## src/rtl/tmr_fault_pkg.sv

```systemverilog
`default_nettype none
// ============================================================================
// Module   : tmr_fault_pkg
// Brief    : Mode encoding, lane indices and mode-to-lane-disable mapping
//            shared by the TMR fault manager and its counters.
// Revision : 1.0 - initial release
// ============================================================================
package tmr_fault_pkg;

    typedef enum logic [2:0] {
        MODE_TMR   = 3'd0,
        MODE_DMR_A = 3'd1,
        MODE_DMR_B = 3'd2,
        MODE_DMR_C = 3'd3,
        MODE_FAIL  = 3'd4
    } mode_e;

    localparam int LANE_A = 0;
    localparam int LANE_B = 1;
    localparam int LANE_C = 2;

    function automatic logic [2:0] mode_to_lane_dis(input mode_e m);
        logic [2:0] v;
        v = 3'b000;
        case (m)
            MODE_DMR_A: v[LANE_A] = 1'b1;
            MODE_DMR_B: v[LANE_B] = 1'b1;
            MODE_DMR_C: v[LANE_C] = 1'b1;
            MODE_FAIL:  v = 3'b111;
            default:    v = 3'b000;
        endcase
        return v;
    endfunction

endpackage
`default_nettype wire

```

## src/rtl/tmr_lane_counter.sv

```systemverilog
`default_nettype none
// ============================================================================
// Module   : tmr_lane_counter
// Brief    : Leaky saturating disagreement counter; hit pulses on the cycle
//            the next count first reaches THRESH.
// Revision : 1.0 - initial release
// ============================================================================
module tmr_lane_counter #(
    parameter int THRESH = 4,
    parameter int CNT_W  = 4
) (
    input  logic             clk,
    input  logic             rst,
    input  logic             inc,
    input  logic             dec,
    input  logic             clr,
    input  logic             frozen,
    output logic [CNT_W-1:0] cnt,
    output logic             hit
);

    localparam logic [CNT_W-1:0] c_thresh = CNT_W'(THRESH);

    logic [CNT_W-1:0] cnt_q;
    logic [CNT_W-1:0] cnt_d;

    // Simultaneous inc and dec cancel out.
    always_comb begin
        cnt_d = cnt_q;
        if (clr) begin
            cnt_d = '0;
        end else if (!frozen) begin
            if (inc && !dec && (cnt_q != c_thresh)) begin
                cnt_d = cnt_q + 1'b1;
            end else if (dec && !inc && (cnt_q != '0)) begin
                cnt_d = cnt_q - 1'b1;
            end
        end
    end

    always_ff @(posedge clk or negedge rst) begin
        if (!rst) begin
            cnt_q <= '0;
        end else begin
            cnt_q <= cnt_d;
        end
    end

    assign cnt = cnt_q;
    assign hit = (cnt_d == c_thresh) && (cnt_q != c_thresh);

endmodule
`default_nettype wire

```

## src/rtl/tmr_fault_manager.sv

```systemverilog
`default_nettype none
// ============================================================================
// Module   : tmr_fault_manager
// Brief    : Retires persistently disagreeing TMR lanes (TMR -> DMR -> FAIL)
//            using leaky per-lane and pair evidence counters.
// Revision : 1.0 - initial release
// ============================================================================
module tmr_fault_manager #(
    parameter int THRESH       = 4,
    parameter int CNT_W        = 4,
    parameter int DECAY_PERIOD = 256
) (
    input  logic       clk,
    input  logic       rst,
    input  logic       smp_vld,
    input  logic       dis_a,
    input  logic       dis_b,
    input  logic       dis_c,
    input  logic       clr,
    output logic [2:0] lane_dis,
    output logic [2:0] mode,
    output logic       tmr_error,
    output logic       fatal,
    output logic       evt
);

    import tmr_fault_pkg::*;

    localparam int               TIMER_W      = $clog2(DECAY_PERIOD);
    localparam logic [TIMER_W-1:0] c_timer_last = TIMER_W'(DECAY_PERIOD - 1);

    mode_e              mode_q, mode_d;
    logic [2:0]         lane_dis_q, lane_dis_d;
    logic               tmr_error_q, tmr_error_d;
    logic               fatal_q, fatal_d;
    logic               evt_q, evt_d;
    logic [TIMER_W-1:0] timer_q, timer_d;

    logic [2:0]         w_flag;
    logic [2:0]         w_live_flag;
    logic [2:0]         w_lane_hit;
    logic [CNT_W-1:0]   w_lane_cnt [3];
    logic [CNT_W-1:0]   w_pair_cnt;
    logic               w_pair_hit;
    logic               w_wrap;
    logic               w_in_tmr;
    logic               w_in_dmr;
    logic               w_in_fail;

    assign w_flag      = {dis_c, dis_b, dis_a} & {3{smp_vld}};
    assign w_live_flag = w_flag & ~lane_dis_q;
    assign w_wrap      = smp_vld && (timer_q == c_timer_last);
    assign w_in_tmr    = (mode_q == MODE_TMR);
    assign w_in_fail   = (mode_q == MODE_FAIL);
    assign w_in_dmr    = !w_in_tmr && !w_in_fail;

    always_comb begin
        timer_d = timer_q;
        if (clr) begin
            timer_d = '0;
        end else if (smp_vld) begin
            timer_d = w_wrap ? '0 : timer_q + 1'b1;
        end
    end

    generate
        for (genvar i = 0; i < 3; i++) begin : g_lane
            tmr_lane_counter #(
                .THRESH (THRESH),
                .CNT_W  (CNT_W)
            ) u_cnt (
                .clk    (clk),
                .rst    (rst),
                .inc    (w_flag[i]),
                .dec    (w_wrap && (w_lane_cnt[i] != '0)),
                .clr    (clr),
                .frozen (w_in_fail || lane_dis_q[i]),
                .cnt    (w_lane_cnt[i]),
                .hit    (w_lane_hit[i])
            );
        end
    endgenerate

    // Pair evidence only accumulates while degraded; cleared on the way into DMR.
    tmr_lane_counter #(
        .THRESH (THRESH),
        .CNT_W  (CNT_W)
    ) u_pair_cnt (
        .clk    (clk),
        .rst    (rst),
        .inc    (|w_live_flag),
        .dec    (w_wrap && (w_pair_cnt != '0)),
        .clr    (clr || (w_in_tmr && (|w_lane_hit))),
        .frozen (!w_in_dmr),
        .cnt    (w_pair_cnt),
        .hit    (w_pair_hit)
    );

    always_comb begin
        mode_d      = mode_q;
        lane_dis_d  = lane_dis_q;
        tmr_error_d = tmr_error_q | (|w_live_flag);
        case (mode_q)
            MODE_TMR: begin
                case (w_lane_hit)
                    3'b000:  mode_d = MODE_TMR;
                    3'b001:  mode_d = MODE_DMR_A;
                    3'b010:  mode_d = MODE_DMR_B;
                    3'b100:  mode_d = MODE_DMR_C;
                    default: mode_d = MODE_FAIL;
                endcase
                // Hit mask is exactly the lane(s) to retire, including the FAIL case.
                lane_dis_d = w_lane_hit;
            end
            MODE_DMR_A, MODE_DMR_B, MODE_DMR_C: begin
                if (w_pair_hit) begin
                    mode_d     = MODE_FAIL;
                    lane_dis_d = mode_to_lane_dis(MODE_FAIL);
                end
            end
            default: mode_d = mode_q;
        endcase
        if (clr) begin
            mode_d      = MODE_TMR;
            lane_dis_d  = 3'b000;
            tmr_error_d = 1'b0;
        end
        fatal_d = (mode_d == MODE_FAIL);
        evt_d   = !clr && (mode_d != mode_q);
    end

    always_ff @(posedge clk or negedge rst) begin
        if (!rst) begin
            mode_q      <= MODE_TMR;
            lane_dis_q  <= 3'b000;
            tmr_error_q <= 1'b0;
            fatal_q     <= 1'b0;
            evt_q       <= 1'b0;
            timer_q     <= '0;
        end else begin
            mode_q      <= mode_d;
            lane_dis_q  <= lane_dis_d;
            tmr_error_q <= tmr_error_d;
            fatal_q     <= fatal_d;
            evt_q       <= evt_d;
            timer_q     <= timer_d;
        end
    end

    assign lane_dis  = lane_dis_q;
    assign mode      = mode_q;
    assign tmr_error = tmr_error_q;
    assign fatal     = fatal_q;
    assign evt       = evt_q;

endmodule
`default_nettype wire

```

## config.mk

```make
export PLATFORM = asap7
export DESIGN_NAME = tmr_fault_manager
export DESIGN_NICKNAME = d
export VERILOG_FILES = /design/src/rtl/tmr_fault_pkg.sv /design/src/rtl/tmr_lane_counter.sv /design/src/rtl/tmr_fault_manager.sv
export SDC_FILE = /design/constraint.sdc
export NUM_CORES = 1
export LEC_CHECK = 0
export BUFFER_PORTS_ARGS = -buffer_cell BUFx2_ASAP7_75t_R
export CORE_ASPECT_RATIO = 0.5
export CORE_UTILIZATION = 60
export CORNER = BC
export CTS_CLUSTER_DIAMETER = 8
export DETAILED_ROUTE_END_ITERATION = 6
export PLACE_DENSITY = 0.77
export SKIP_CTS_REPAIR_TIMING = 1
export SLEW_MARGIN = 20
export SYNTH_ARGS = -nofsm -noshare
export SYNTH_HDL_FRONTEND = slang
export SYNTH_HIERARCHICAL = 1
export SYNTH_MINIMUM_KEEP_SIZE = 0
export SYNTH_SLANG_ARGS = --single-unit
export TNS_END_PERCENT = 1
```

## constraint.sdc

```tcl
# times in ps, capacitances in fF
create_clock -name clk -period 646 [get_ports clk]
set_input_delay 96.9 -clock clk [delete_from_list [all_inputs] [get_ports clk]]
set_output_delay 96.9 -clock clk [all_outputs]
set_load 5 [all_outputs]
```

# Word level (Yosys, flattened, before mapping)
# Cells that the tools add are included.
[word_totals]
regBits = 33
out_inout_bits = 9
[op_classes]
add_sub_neg = 9
eq_ne = 19
muxes = 27
bitwise = 4
n_reduce_logical = 55
[op_table]
columns = ["operator", "count"]
rows = [
  ["$mux W4", 16],
  ["$logic_and A1 B1 Y1", 28],
  ["$mux W8", 3],
  ["$add A4 B1 Y4 const B", 4],
  ["$eq A4 B3 Y1 const B", 4],
  ["$ne A4 B3 Y1 const B", 4],
  ["$reduce_bool A4 Y1", 4],
  ["$sub A4 B1 Y4 const B", 4],
  ["$mux W3", 4],
  ["$pmux W3 S2", 2],
  ["$pmux W3 S4", 1],
  ["$logic_not A1 Y1", 11],
  ["$eq A3 B2 Y1 const B", 3],
  ["$eq A3 B3 Y1 const B", 3],
  ["$reduce_or A3 Y1", 3],
  ["$add A8 B1 Y8 const B", 1],
  ["$eq A8 B8 Y1 const B", 1],
  ["$and A3 B3 Y3", 2],
  ["$eq A3 B1 Y1 const B", 2],
  ["$logic_not A3 Y1", 2],
  ["$logic_or A1 B1 Y1", 4],
  ["$ne A3 B2 Y1 const B", 1],
  ["$ne A3 B3 Y1", 1],
  ["$not A3 Y3", 1],
  ["other kinds (5)", 5],
]

# Depth between registers and ports, before layout
# Gate-level depths: netlist of the first run.
[logic_depth]
word_depth = 22
mapped_depth = 19
depth_no_buf = 19

# Modules after synthesis
# The synthesis of the first run kept the hierarchy.
[modules_own_cells]
columns = ["module", "instances", "cells_each", "area_each_um2", "seq_area_each_um2"]
rows = [
  ["tmr_lane_counter at g_lane[1].u_cnt ...", 3, 46, 5.497, 1.516],
  ["tmr_fault_manager", 1, 114, 15.149, 6.444],
  ["tmr_lane_counter at g_lane[0].u_cnt", 1, 48, 5.919, 1.516],
]

# Least setup slack after synthesis of the first run
# Ideal clock, no wire load.
[synth_path]
path_kind = "in2reg"
from = "in smp_vld"
to = "reg fatal_q (netlist: fatal)"
setup_ps = 5.9
arrival_time_ps = 506.8
setup_slack_ps = 133.2
stages = 19
cell_sequence = "INVx1 > OR5x1 > NOR3x1 > AND2x2 > INVx1 > OR4x1 > OA21x2 > XNOR2x1 > OA211x2 > OA211x2 > OR3x1 > AO21x1 > OR3x1 > OA211x2 > OA211x2 > AO21x1 > OA21x2 > OA21x2 > OA211x2"
[synth_via]
elab_chain_cells = 20
elab_cells_between_ends = 68
[synth_rtl]
columns = ["element", "line_no", "text"]
rows = [
  ["start: declaration", "tmr_fault_manager.sv:15", "input logic smp_vld,"],
  ["$and A3 B3 Y3 or $logic_and A1 B1 Y1 (tied branches)", "tmr_fault_manager.sv:50, tmr_fault_manager.sv:52", ""],
  ["$logic_not A1 Y1 or $logic_and A1 B1 Y1 (tied branches)", "tmr_lane_counter.sv:35, tmr_fault_manager.sv:75", ""],
  ["$logic_and A1 B1 Y1 or $logic_not A1 Y1 (tied branches)", "tmr_lane_counter.sv:35, tmr_lane_counter.sv:33", ""],
  ["$logic_and A1 B1 Y1 (on tied branches)", "tmr_lane_counter.sv:35, tmr_lane_counter.sv:33", ""],
  ["$mux W4 or $logic_and A1 B1 Y1 (tied branches)", "tmr_lane_counter.sv:35, tmr_lane_counter.sv:33", ""],
  ["$mux W4 (*)", "tmr_lane_counter.sv:33", "if (inc && !dec && (cnt_q != c_thresh)) begin"],
  ["$mux W4 (*)", "tmr_lane_counter.sv:32", "end else if (!frozen) begin"],
  ["$mux W4 (*)", "tmr_lane_counter.sv:30", "if (clr) begin"],
  ["(+2 left out)", "-", ""],
  ["named net w_lane_hit[2]", "tmr_fault_manager.sv:41", "logic [2:0] w_lane_hit;"],
  ["(+5 left out)", "-", ""],
  ["$logic_and A1 B1 Y1 (*)", "tmr_lane_counter.sv:50", "assign hit = (cnt_d == c_thresh) && (cnt_q != c_thresh);"],
  ["named net w_pair_hit", "tmr_fault_manager.sv:44", "logic w_pair_hit;"],
  ["$mux W3 (*)", "tmr_fault_manager.sv:116", "if (w_pair_hit) begin"],
  ["$pmux W3 S2 (*)", "tmr_fault_manager.sv:103", "case (mode_q)"],
  ["$mux W3 (*)", "tmr_fault_manager.sv:123", "if (clr) begin"],
  ["named net mode_d[2]", "tmr_fault_manager.sv:32", "mode_e mode_q, mode_d;"],
  ["$eq A3 B3 Y1 (*)", "tmr_fault_manager.sv:128", "fatal_d = (mode_d == MODE_FAIL);"],
  ["named net fatal_d", "tmr_fault_manager.sv:35", "logic fatal_q, fatal_d;"],
  ["end signal: assignment", "tmr_fault_manager.sv:144", "fatal_q <= fatal_d;"],
  ["end: declaration", "tmr_fault_manager.sv:35", ""],
]
# Mark *: on every way through the listed nets, which the timed path passes. The rest lies on a longest branch.
# A chain may end at the register's enable or synchronous reset.

# Final worst setup path of the first run
# Ends and elaborated chain as after synthesis.

==> flow_metrics.env, run 1 <==
export IMPL_status="finished, final reports clean"
export IMPL_netlist_instances=300
export IMPL_crit_slowest_cell="OR5x1"
export IMPL_insertion_delay_ps=41
export IMPL_path_cells="BUFx2, INVx1, OR5x1, NOR3x1, AND2x2, INVx1, OR4x1, OA21x2, XNOR2x1, OA211x2, OA211x2, OR3x1, AO21x1, OR3x1, OA211x2, OA211x2, AO21x1, OA21x2, OA21x2, OA211x2"
export IMPL_drv_slew=0
export IMPL_vias=2824
export IMPL_root_buffer="BUFx4"
export IMPL_synth_cell_type_count=36
export IMPL_max_cap_violations=0
export IMPL_crit_arrival_ps=556
export IMPL_core_rowCount=20
export IMPL_coreArea_um2=60.1
export IMPL_synthArstFlopShare_pct=100
export IMPL_drc=0
export IMPL_max_freq_mhz=1930
export IMPL_layout_common_cells="INVx1 (54), DFFASRHQNx1 (33), TIEHIx1 (33)"
export IMPL_seqPwrFrac_pct=30.5
export IMPL_syn_avg_cell_area_um2=0.125
export IMPL_worstMarginPinSlew_ps=113
export IMPL_p_leak_nw=21.0
export IMPL_peakVddDrop_uv=4290
export IMPL_clkSinkCount=33
export IMPL_clock_power_share_pct=17.0
export IMPL_p_per_area_nw_per_um2=7700
export IMPL_min_path_type="flip-flop to flip-flop"
export IMPL_yosysWarnings=36
export IMPL_swShare_pct=45.2
export IMPL_drt_iter0_markers=69
export IMPL_layout_commonest_cell="INVx1"
export IMPL_slowest_delay_ps=34
export IMPL_via_per_inst=7.45
export IMPL_worstSetupEndpointType="flip-flop"
export IMPL_synth_area_leaders="DFFASRHQNx1 (33%), INVx1 (6.3%), OR4x1 (5.2%)"
export IMPL_nNetsFinal=346
export IMPL_grt_start_max_net_pins=34
export IMPL_fin_crit_ps=519
export IMPL_slew_headroom_pct=64.8
export IMPL_first_global_vias=2570
export IMPL_p_int_uw=170
export IMPL_p_comb_share_pct=52.5
export IMPL_crit_buf_inv=3
export IMPL_initial_core_util_pct=62.5
export IMPL_crit_type="input port to flip-flop"
export IMPL_n_fill_cell=331
export IMPL_hold_violations=0
export IMPL_wl_um=694
export IMPL_tritoncts="done"
export IMPL_fp_dieArea_um2=100
export IMPL_setup_viol_count_final=0
export IMPL_cp_top_family="compound AO/OA/AOI/OAI gates"
export IMPL_ys_ff_latch=33
export IMPL_skew_ps=2.43
export IMPL_place_congestion=0.581
export IMPL_firstDrtPassIters=4
export IMPL_timing_final_crit_share_pct=80.4
export IMPL_cts_clk_slew_worst_paths_ps=15
export IMPL_ctsLongestPathBuffers=2
export IMPL_dp_hpwl_um=513
export IMPL_final_antenna_net_count=0
export IMPL_drive_gt1_share_pct=24.8
export IMPL_synthesis_area_um2=37.6
export IMPL_worstPathRequired_ps=682
export IMPL_post_drt_wl_per_cell_um=1.83
export IMPL_yosysTopAreaCell="DFFASRHQNx1"
export IMPL_antenna_cells=0
export IMPL_fp_dieW_um=13.2
export IMPL_grt_use_total_pct=8.87
export IMPL_cts_buffers=5
export IMPL_die_y_um=7.59
export IMPL_grt_pass1_wl_um=1150
export IMPL_ys_seq_area_share_pct=33.3
export IMPL_synth_ff_type="DFFASRHQNx1"
export IMPL_crit_top_cell="OA211x2"
export IMPL_syn_to_final_growth_pct=7.22
export IMPL_critPathLaunchType="input port"
export IMPL_finalSetupTns_ps=0
export IMPL_ioPinCount=16
export IMPL_cp_max_fo=7
export IMPL_cts_htree_levels=2
export IMPL_rsz0062_at_grt="false"
export IMPL_total_power_uw=310
export IMPL_overflow=0
export IMPL_switching_power_uw=140
export IMPL_io_buffers=15
export IMPL_synth_top_area_share_pct=33.3
-- final timing paths --
kind	start	endpoint	slack [ps]	cells past startpoint
worst max-delay path	smp_vld	fatal	127	20
worst min-delay path	mode[1]	mode[1]	50	1
worst max register to register	timer_q[3]	fatal	136	19
worst min register to register	mode[1]	mode[1]	50	1
max in group asynchronous	rst	g_lane[0].u_cnt/cnt[3]	549	1
min in group asynchronous	rst	timer_q[2]	72	1
-- Yosys cell counts, types with 2 or more instances --
cell / number
AND2x2: 11
AND3x1: 9
AND3x2: 3
AND4x1: 3
AND4x2: 3
AND5x1: 2
AO21x1: 15
AO221x1: 6
AOI21x1: 8
BUFx6f: 10
DFFASRHQNx1: 33
INVx1: 54
INVx2: 2
NAND2x1: 13
NOR2x1: 16
OA211x2: 14
OA21x2: 15
OAI21x1: 11
OR3x1: 15
OR4x1: 19
OR4x2: 5
OR5x1: 6
TIEHIx1: 5
XNOR2x1: 7
XNOR2x2: 4
-- power by group through the flow --
stage	Combinational [mW]	Clock, mW	Sequential, mW
3_3_place_gp	0.161	0	0.0950
4_1_cts	0.163	0.0533	0.0942
3_5_place_dp	0.162	0	0.0956
6_report	0.163	0.0527	0.0947
2_1_floorplan	0.163	0	0.0822
5_1_grt	0.170	0.0557	0.0960
-- cell type report --
type                       count  area (um^2)  area share, %
tap                           40         1.17           2.90
timing repair buffer          15         1.09           2.72
clock buffer                   7        0.758           1.88
multi-input combinational    195         20.8           51.7
sequential                    33         12.5           31.1
tie                           33         1.44           3.58
inverter                      56         2.48           6.15
-- sequential cells by signal, indices dropped and copies added, names as in the netlist --
signal	count
evt	1
fatal	1
g_lane.u_cnt/cnt	12
lane_dis	3
mode	3
timer_q	8
tmr_error	1
u_pair_cnt/cnt	4
-- layer usage --
layer	part of all wire [%]	global-route usage (%)	vias up	routed length [um]
M7	0	0	-	0
M1	-	-	1083	-
M3	49	18.0	223	341
M4	13	3.02	23	87
M6	0	0	0	0
M5	2.2	2.01	0	15
M2	36	20.4	1495	250
-- metrics by stage --
step	setup WS, ps	hold WS (ps)	std cells	util (%)	instance area, um^2
2_1_floorplan	133	48.2	328	-	38.8
3_3_place_gp	96.1	48.4	372	65.8	39.5
3_5_place_dp	89.2	49.1	372	65.8	39.5
4_1_cts	131	49.6	379	67.0	40.3
5_1_grt	116	51.8	379	67.0	40.3
6_report	127	50.0	379	67.0	40.3
-- logic make-up after synthesis --
group                      synth area share (%)
AOI/OAI and AO/OA                          21.9
xor gates and xnor gates                   5.40
adders and majority gates                 0.349
buffers and inverters                      10.7
DFF                                        33.3
other                                     0.582
and+or+nand+nor                            27.8
Power figures use the tool's default switching activity.
==> run 2, diff against run 1 <==
Settings changed: CORE_UTILIZATION 60 to 55, PLACE_DENSITY 0.77 to 0.74.
Clock period 646 ps to 459 ps, I/O delays scaled along.
==> run 2 against run 1 <==
  * Final area increased by 11%
  * Critical path depth decreased by 1
  * Global-route usage about the same
  * Total power increased by 59%
  * Critical path type is now flip-flop to flip-flop
  * Largest cell class unchanged
==> flow_metrics.env, run 2 (synthesized netlist as in run 1, its figures left out) <==
export IMPL_worstMarginPinSlew_ps=116
export IMPL_via_per_inst=7.11
export IMPL_wl_m2_um=284
export IMPL_wl_m3_um=373
export IMPL_fin_crit_ps=458
export IMPL_root_buffer="BUFx4"
export IMPL_dp_hpwl_um=582
export IMPL_status="finished, final reports clean"
export IMPL_layout_common_cells="INVx1 (51), BUFx3 (45), DFFASRHQNx1 (33), TIEHIx1 (33), OR4x1 (19)"
export IMPL_first_global_vias=2757
export IMPL_wl_m4_um=77
export IMPL_clkSinkCount=33
export IMPL_hold_violations=0
export IMPL_die_y_um=7.84
export IMPL_grt_use_total_pct=8.91
export IMPL_critPathLaunchType="flip-flop"
export IMPL_drive_gt1_share_pct=34.8
export IMPL_grt_pass1_wl_um=1250
export IMPL_crit_arrival_ps=495
export IMPL_largest_register_ffs=12
export IMPL_peakVddDrop_uv=3330
export IMPL_firstDrtPassIters=4
export IMPL_p_per_area_nw_per_um2=11000
export IMPL_drc=0
export IMPL_ioPinCount=16
export IMPL_skew_ps=2.45
export IMPL_syn_to_final_growth_pct=19.5
export IMPL_worstSetupEndpointType="flip-flop"
export IMPL_setup_viol_count_final=0
export IMPL_tritoncts="done"
export IMPL_p_leak_nw=27.0
export IMPL_worstPathRequired_ps=496
export IMPL_cts_htree_levels=2
export IMPL_final_antenna_net_count=0
export IMPL_wl_um=750
export IMPL_ctsLongestPathBuffers=2
export IMPL_r2r_start="timer_q[5]"
export IMPL_overflow=0
export IMPL_coreArea_um2=65.8
export IMPL_rsz0062_at_grt="true"
export IMPL_timing_final_crit_share_pct=99.8
export IMPL_layout_commonest_cell="INVx1"
export IMPL_cts_buffers=5
export IMPL_max_freq_mhz=2180
export IMPL_drt_iter0_markers=76
export IMPL_max_cap_violations=0
export IMPL_post_route_util_pct=68.2
export IMPL_io_buffers=15
export IMPL_crit_type="flip-flop to flip-flop"
export IMPL_critPathLaunch="timer_q[5]"
export IMPL_antenna_cells=0
export IMPL_post_drt_wl_per_cell_um=1.76
export IMPL_core_rowCount=21
export IMPL_fp_dieW_um=13.7
export IMPL_min_path_type="input port to asynchronous set/reset pin"
export IMPL_cp_max_fo=5
export IMPL_insertion_delay_ps=41
export IMPL_drv_slew=0
export IMPL_nNetsFinal=391
export IMPL_cts_clk_slew_worst_paths_ps=16
export IMPL_total_power_uw=493
export IMPL_slew_headroom_pct=63.7
export IMPL_fp_dieArea_um2=107
export IMPL_vias=3035
export IMPL_initial_core_util_pct=57.1
export IMPL_place_congestion=0.550
export IMPL_grt_start_max_net_pins=34
## run 2: cell types whose count changed in the layout (fill, tap and decap cells not counted), sizes merged
cell / delta
BUF: +46
## run 2: report_power, final
part	leakage, nW	total (mW)	internal, mW	switching, mW
clock network	0.913	0.0977	0.0601	0.0376
logic	22.7	0.279	0.126	0.152
registers	3.38	0.117	0.0987	0.0179
## run 2: metrics by stage
stage | hold slack [ps] | worst slack [ps] | cell area (um^2) | std cells | TNS [ps]
floorplan | 48.2 | -13.5 | 39.1 | 328 | -13.5
CTS | 47.1 | 0.208 | 44.8 | 426 | 0
finish | 43.6 | 0.825 | 44.9 | 427 | 0
detailed placement | 49.5 | -28.0 | 43.7 | 418 | -102
global route | 47.5 | -8.54 | 44.9 | 427 | -8.54
global placement | 49.0 | -23.4 | 43.7 | 418 | -68.5
## run 2: area by class of cell
cell class,instances,area (um^2)
timing repair buffer,60,5.03
fill,372,21.0
sequential,33,12.5
tap,42,1.22
multi-input combinational,195,21.0
clock buffer,8,1.09
inverter,56,2.62
tie,33,1.44
## run 2: layer usage
layer	vias to the layer above	part of all wire, %	GRT usage (%)
M1	1169	-	-
M2	1646	38	21.1
M3	204	50	18.3
M4	16	10	2.28
M5	0	1.9	1.66
M6	0	0	0
M7	-	0	0
## run 2: worst paths after layout
path	to	slack, ps	depth (start not counted)
worst min-delay path	g_lane[1].u_cnt/cnt[3]	44	1
worst max-delay path	fatal	0.8	19
min in group clk	tmr_error	50	2
worst min register to register	tmr_error	50	2
worst max register to register	fatal	0.8	19
max in group asynchronous	u_pair_cnt/cnt[1]	391	1
## run 2: worst max-delay path, cell delays in order, from the launching register on
cell         delay (ps)
DFFASRHQNx1          45
OR3x1                24
OR5x1                32
NOR3x1               20
AND2x4               20
INVx3                 7
OR4x1                25
OA21x2               19
XNOR2x1              18
OA211x2              23
OA211x2              29
OR3x1                20
AO21x2               20
OR3x1                20
OA211x2              26
OA211x2              28
AO21x1               20
OA21x2               18
OA21x2               13
OA211x2              25
